[config.mk]
export PLATFORM = asap7
export DESIGN_NAME = sum_of_squares_cal
export DESIGN_NICKNAME = d
export VERILOG_FILES = /design/src/rtl/sum_of_squares_cal.sv
export SDC_FILE = /design/constraint.sdc
export NUM_CORES = 2
export LEC_CHECK = 0
export BUFFER_PORTS_ARGS = -buffer_cell BUFx2_ASAP7_75t_R
export CAP_MARGIN = 20
export CORE_AREA = 1.5 1.5 46.2 46.4
export CORNER = WC
export DETAILED_ROUTE_END_ITERATION = 16
export DIE_AREA = 0 0 47.7 47.9
export PLACE_DENSITY = 0.84
export REMOVE_ABC_BUFFERS = 1
export SETUP_SLACK_MARGIN = 5.0
export SYNTH_ARGS = -nofsm -noshare
export SYNTH_HDL_FRONTEND = slang
export SYNTH_SLANG_ARGS = --single-unit
[constraint.sdc]
# times in ps, capacitances in fF
create_clock -name clock -period 1960 [get_ports clock]
set_clock_uncertainty 10 [all_clocks]
set_input_delay 196 -clock clock [delete_from_list [all_inputs] [get_ports clock]]
set_output_delay 196 -clock clock [all_outputs]
set_load 2 [all_outputs]
[src/rtl/sum_of_squares_cal.sv]
//============================================================================
// Module  : sum_of_squares_cal
// Brief   : Computes |I|^2 + |Q|^2 with one shift-add step per cycle.
// Revision: 1.0 - initial release
//============================================================================
`default_nettype none

module sum_of_squares_cal #(
    parameter int DATA_WIDTH = 71
) (
    input  logic                      clock,
    input  logic                      reset,
    input  logic                      inputValid,
    output logic                      inputReady,
    input  logic [DATA_WIDTH-1:0]     dataInI,
    input  logic [DATA_WIDTH-1:0]     dataInQ,
    output logic                      outputValid,
    output logic [2*DATA_WIDTH-1:0]   outputData
);

    localparam int PROD_W = 2 * DATA_WIDTH;
    localparam int CNT_W  = (DATA_WIDTH > 1) ? $clog2(DATA_WIDTH) : 1;
    localparam logic [CNT_W-1:0] LAST_BIT = CNT_W'(DATA_WIDTH - 1);

    typedef enum logic [1:0] {
        IDLE     = 2'd0,
        MULTIPLY = 2'd1,
        SUM      = 2'd2
    } state_t;

    state_t                  state;
    logic [DATA_WIDTH-1:0]   abs_i;
    logic [DATA_WIDTH-1:0]   abs_q;
    logic [DATA_WIDTH-1:0]   mag_i;
    logic [DATA_WIDTH-1:0]   mag_q;
    logic [PROD_W-1:0]       acc_i;
    logic [PROD_W-1:0]       acc_q;
    logic [PROD_W-1:0]       part_i;
    logic [PROD_W-1:0]       part_q;
    logic [CNT_W-1:0]        bit_cnt;

    // Unsigned negation maps the most negative input to 2^(DATA_WIDTH-1) exactly.
    assign mag_i = dataInI[DATA_WIDTH-1] ? -dataInI : dataInI;
    assign mag_q = dataInQ[DATA_WIDTH-1] ? -dataInQ : dataInQ;

    assign part_i = {{DATA_WIDTH{1'b0}}, abs_i} << bit_cnt;
    assign part_q = {{DATA_WIDTH{1'b0}}, abs_q} << bit_cnt;

    assign inputReady = (state == IDLE);

    always_ff @(posedge clock) begin
        if (reset) begin
            state       <= IDLE;
            abs_i       <= '0;
            abs_q       <= '0;
            acc_i       <= '0;
            acc_q       <= '0;
            bit_cnt     <= '0;
            outputValid <= 1'b0;
            outputData  <= '0;
        end else begin
            outputValid <= 1'b0;
            case (state)
                IDLE: begin
                    if (inputValid) begin
                        abs_i   <= mag_i;
                        abs_q   <= mag_q;
                        acc_i   <= '0;
                        acc_q   <= '0;
                        bit_cnt <= '0;
                        state   <= MULTIPLY;
                    end
                end
                MULTIPLY: begin
                    if (abs_i[bit_cnt]) begin
                        acc_i <= acc_i + part_i;
                    end
                    if (abs_q[bit_cnt]) begin
                        acc_q <= acc_q + part_q;
                    end
                    // Counter parks on the last bit; it is cleared on the next acceptance.
                    if (bit_cnt == LAST_BIT) begin
                        state <= SUM;
                    end else begin
                        bit_cnt <= bit_cnt + CNT_W'(1);
                    end
                end
                SUM: begin
                    outputData  <= acc_i + acc_q;
                    outputValid <= 1'b1;
                    state       <= IDLE;
                end
                default: begin
                    state <= IDLE;
                end
            endcase
        end
    end

endmodule

`default_nettype wire

==> flow_metrics.tcl <==
set metrics [dict create \
    fin_nets 11196 \
    n_antenna_cell 0 \
    postCtsResizedCells 0 \
    ctsRootBufferMaster "BUFx16f" \
    max_stage_delay_ps 168 \
    fin_setup_tns_ps 0 \
    final_cell_mix "AO21x1 (1113), AND2x2 (931), OA21x2 (899), INVx1 (759), AND3x1 (754)" \
    status "finished, violations left" \
    clock_sinks 578 \
    post-route-cell-area_um2 1280 \
    cts_tree "done" \
    clk_pin_slew_ps 22 \
    worst_hold_path_type "flip-flop to flip-flop" \
    multi_input_area_um2 1010 \
    synth_cell_types 41 \
    grt_pass1_vias 98830 \
    fin_crit_sh_pct 84.1 \
    synth_comb_area_leader "compound AO/OA/AOI/OAI gates" \
    synth-seq-cells 578 \
    slew_viol_final 38 \
    place_hpwl_mm 35.2 \
    cts_hold_buf 0 \
    wl_m3_mm 18.5 \
    path_cells "INVx4 -> AND2x2 -> BUFx2 -> AO22x1 -> OAI21x1 -> NAND2x1 -> AND3x1 -> AOI221x1 -> OAI22x1 -> AO221x1 -> AO21x1 -> AO221x1 -> AO221x1 -> AO211x2 -> AO21x1 -> AO221x1 -> AO221x1 -> AO221x1 -> XNOR2x2 -> NOR3x1 -> AO221x1" \
    yosys_warnings 1 \
    rsz0062_at_grt "false" \
    placed_area_um2 1260 \
    post-cts-setup-buffers 0 \
    crit_required_ps 2050 \
    max_freq_ghz 0.606 \
    worstPathMaxFanout 67 \
    grt_max_degree 102 \
    first_pass_iters 6 \
    crit_top_cell "AO221x1" \
    fill_cells 10446 \
    area_delta_synth_final_pct -0.850 \
    synth_xor_area_share_pct 11.1 \
    regArea_um2 169 \
    grt_pass1_wl_mm 60.4 \
    leakagePower_uw 19.1 \
    synthCells 11640 \
    cp_slowest_cell "DFFHQNx3" \
    post-route-drc-count 0 \
    yosys.area_share.simple_pct 27.9 \
    vias 117926 \
    violations "slew limit" \
    pin_count 289 \
    fp.dieH_um 47.9 \
    drt-m2-wl_mm 11.9 \
    tightest_slew_ps 361 \
    clk_latency_ps 138 \
    viasPerCell 10.3 \
    overflow 0 \
    crit_type "flip-flop to flip-flop" \
    cts_buffers 37 \
    start_kind "flip-flop" \
    hold_viol 0 \
    final_util_pct 64.2 \
    peakVddDrop_v 0.000689 \
    io_buffers 288 \
    core_area_um2 1990 \
    die_x_um 47.7 \
    track_usage_pct 21.3 \
    setup_viol 0 \
    p_total_uw 883 \
    synth_seq_area_share_pct 13.1 \
    post_route_cells_drive_above_1_share_pct 44.9 \
    synth_compound_area_share_pct 36.0 \
    wl_m4_mm 9.40 \
    syn_area_per_cell_um2 0.111 \
    htreeDepth 2 \
    fin_crit_ps 1649 \
    worstPathArrival_ps 1739 \
    crit_path_end_kind "flip-flop" \
    postRouteAntennaNets 0 \
    place.gp.congestion 0.816 \
    maxSlewHeadroom_pct -12.9 \
    mappedNetlistArea_um2 1290 \
    dieArea_um2 2280 \
    pwr_density_cell_nw_per_um2 691 \
    maxCapViolations 0 \
    start_util_pct 64.8 \
    clockBufferDepth 3 \
    wl_mm 43.4 \
    rows 165 \
    synthAdderAreaFrac_pct 3.46 \
    drtIter0Drc 4482 \
    routedWlPerCell_um 3.78 \
    final_common_cell "AO21x1" \
]
-- routing by layer --
layer	vias to the layer above	global-route usage [%]	share of wire [%]
M4	2492	13.4	22
M2	60242	44.2	28
M3	14215	39.0	43
M6	47	0.503	1.0
M5	410	8.56	7.2
M1	40520	-	-
M7	-	0.0312	0.065
-- logic make-up after synthesis --
kind of cell    Yosys count
xor+xnor                893
flops                   578
compound gates         4059
simple gates           3970
buf+inv                1801
fa+ha+maj               339
-- synth_stat cells, drive strengths merged --
master	instances	area, um2
AOI211	57	9.97
OA21	899	91.8
AO22	166	21.8
NOR3	54	8.66
NAND3	40	6.42
OA31	68	14.9
AO33	17	2.48
OA211	725	84.6
AO31	61	14.2
AND5	33	3.85
INV	767	33.5
AO221	204	29.7
MAJ	338	44.4
OA33	17	2.48
AOI221	21	4.29
OR5	28	3.27
AOI21	178	20.8
OR4	112	11.4
OR3	563	49.3
OA221	4	0.933
AO211	34	7.93
OR2	466	40.8
BUF	1034	75.4
AO222	15	2.62
AO32	170	19.8
NOR2	329	28.8
XOR2	384	61.6
NAND2	554	48.5
AND3	754	66.0
AND2	931	81.4
AOI22	43	6.27
OAI21	237	27.6
FA	1	0.204
DFFHQN	578	169
OA222	2	0.350
AND4	106	10.8
OA22	14	2.04
OAI22	13	1.90
XNOR2	509	81.6
AO21	1114	97.5
-- sequential cells by signal (all words and copies together) (netlist names) --
signal / count
acc_i: 142
outputData: 142
bit_cnt: 7
acc_q: 142
abs_i: 71
outputValid: 1
abs_q: 71
state: 2
-- per-stage QoR --
stage	setup WS [ps]	instances	hold WS, ps
2_1_floorplan	-2839	10606	71.8
3_3_place_gp	256	11424	80.1
3_5_place_dp	240	11424	82.2
4_1_cts	377	11489	82.6
5_1_grt	326	11489	89.1
6_report	311	11489	82.7
-- final cells by class --
class                   instances  share of cell area [%]
multi-input cells            9261                    79.1
flip-flops and latches        578                    13.2
inverters                     767                    2.65
repair buffers                405                    2.51
clock buffers                  50                    1.36
well taps                     413                   0.943
clock inverters                15                   0.183
-- final timing paths --
kind                       start              to  slack, ps  depth (start not counted)
setup / recovery      bit_cnt[3]      acc_i[131]        311                         21
hold reg to reg   outputData[44]  outputData[44]         83                          1
setup reg to reg      bit_cnt[3]      acc_i[131]        311                         21
hold / removal    outputData[44]  outputData[44]         83                          1
-- power breakdown --
part / leakage [uW] / internal (uW) / switching [uW]
Sequential: 1.50 / 286 / 10.4
Combinational: 17.2 / 131 / 163
Clock: 0.418 / 160 / 113
Total: 19.1 / 577 / 287
-- critical path: cells and delay by family, from the launching register on --
kind | cells | cell delay [ps]
AO/OA/AOI/OAI | 14 | 784
XOR/XNOR | 1 | 62
AND/OR/NAND/NOR | 4 | 307
flip-flops | 1 | 168
buffers and inverters | 2 | 232
Power figures use the tool's default switching activity.
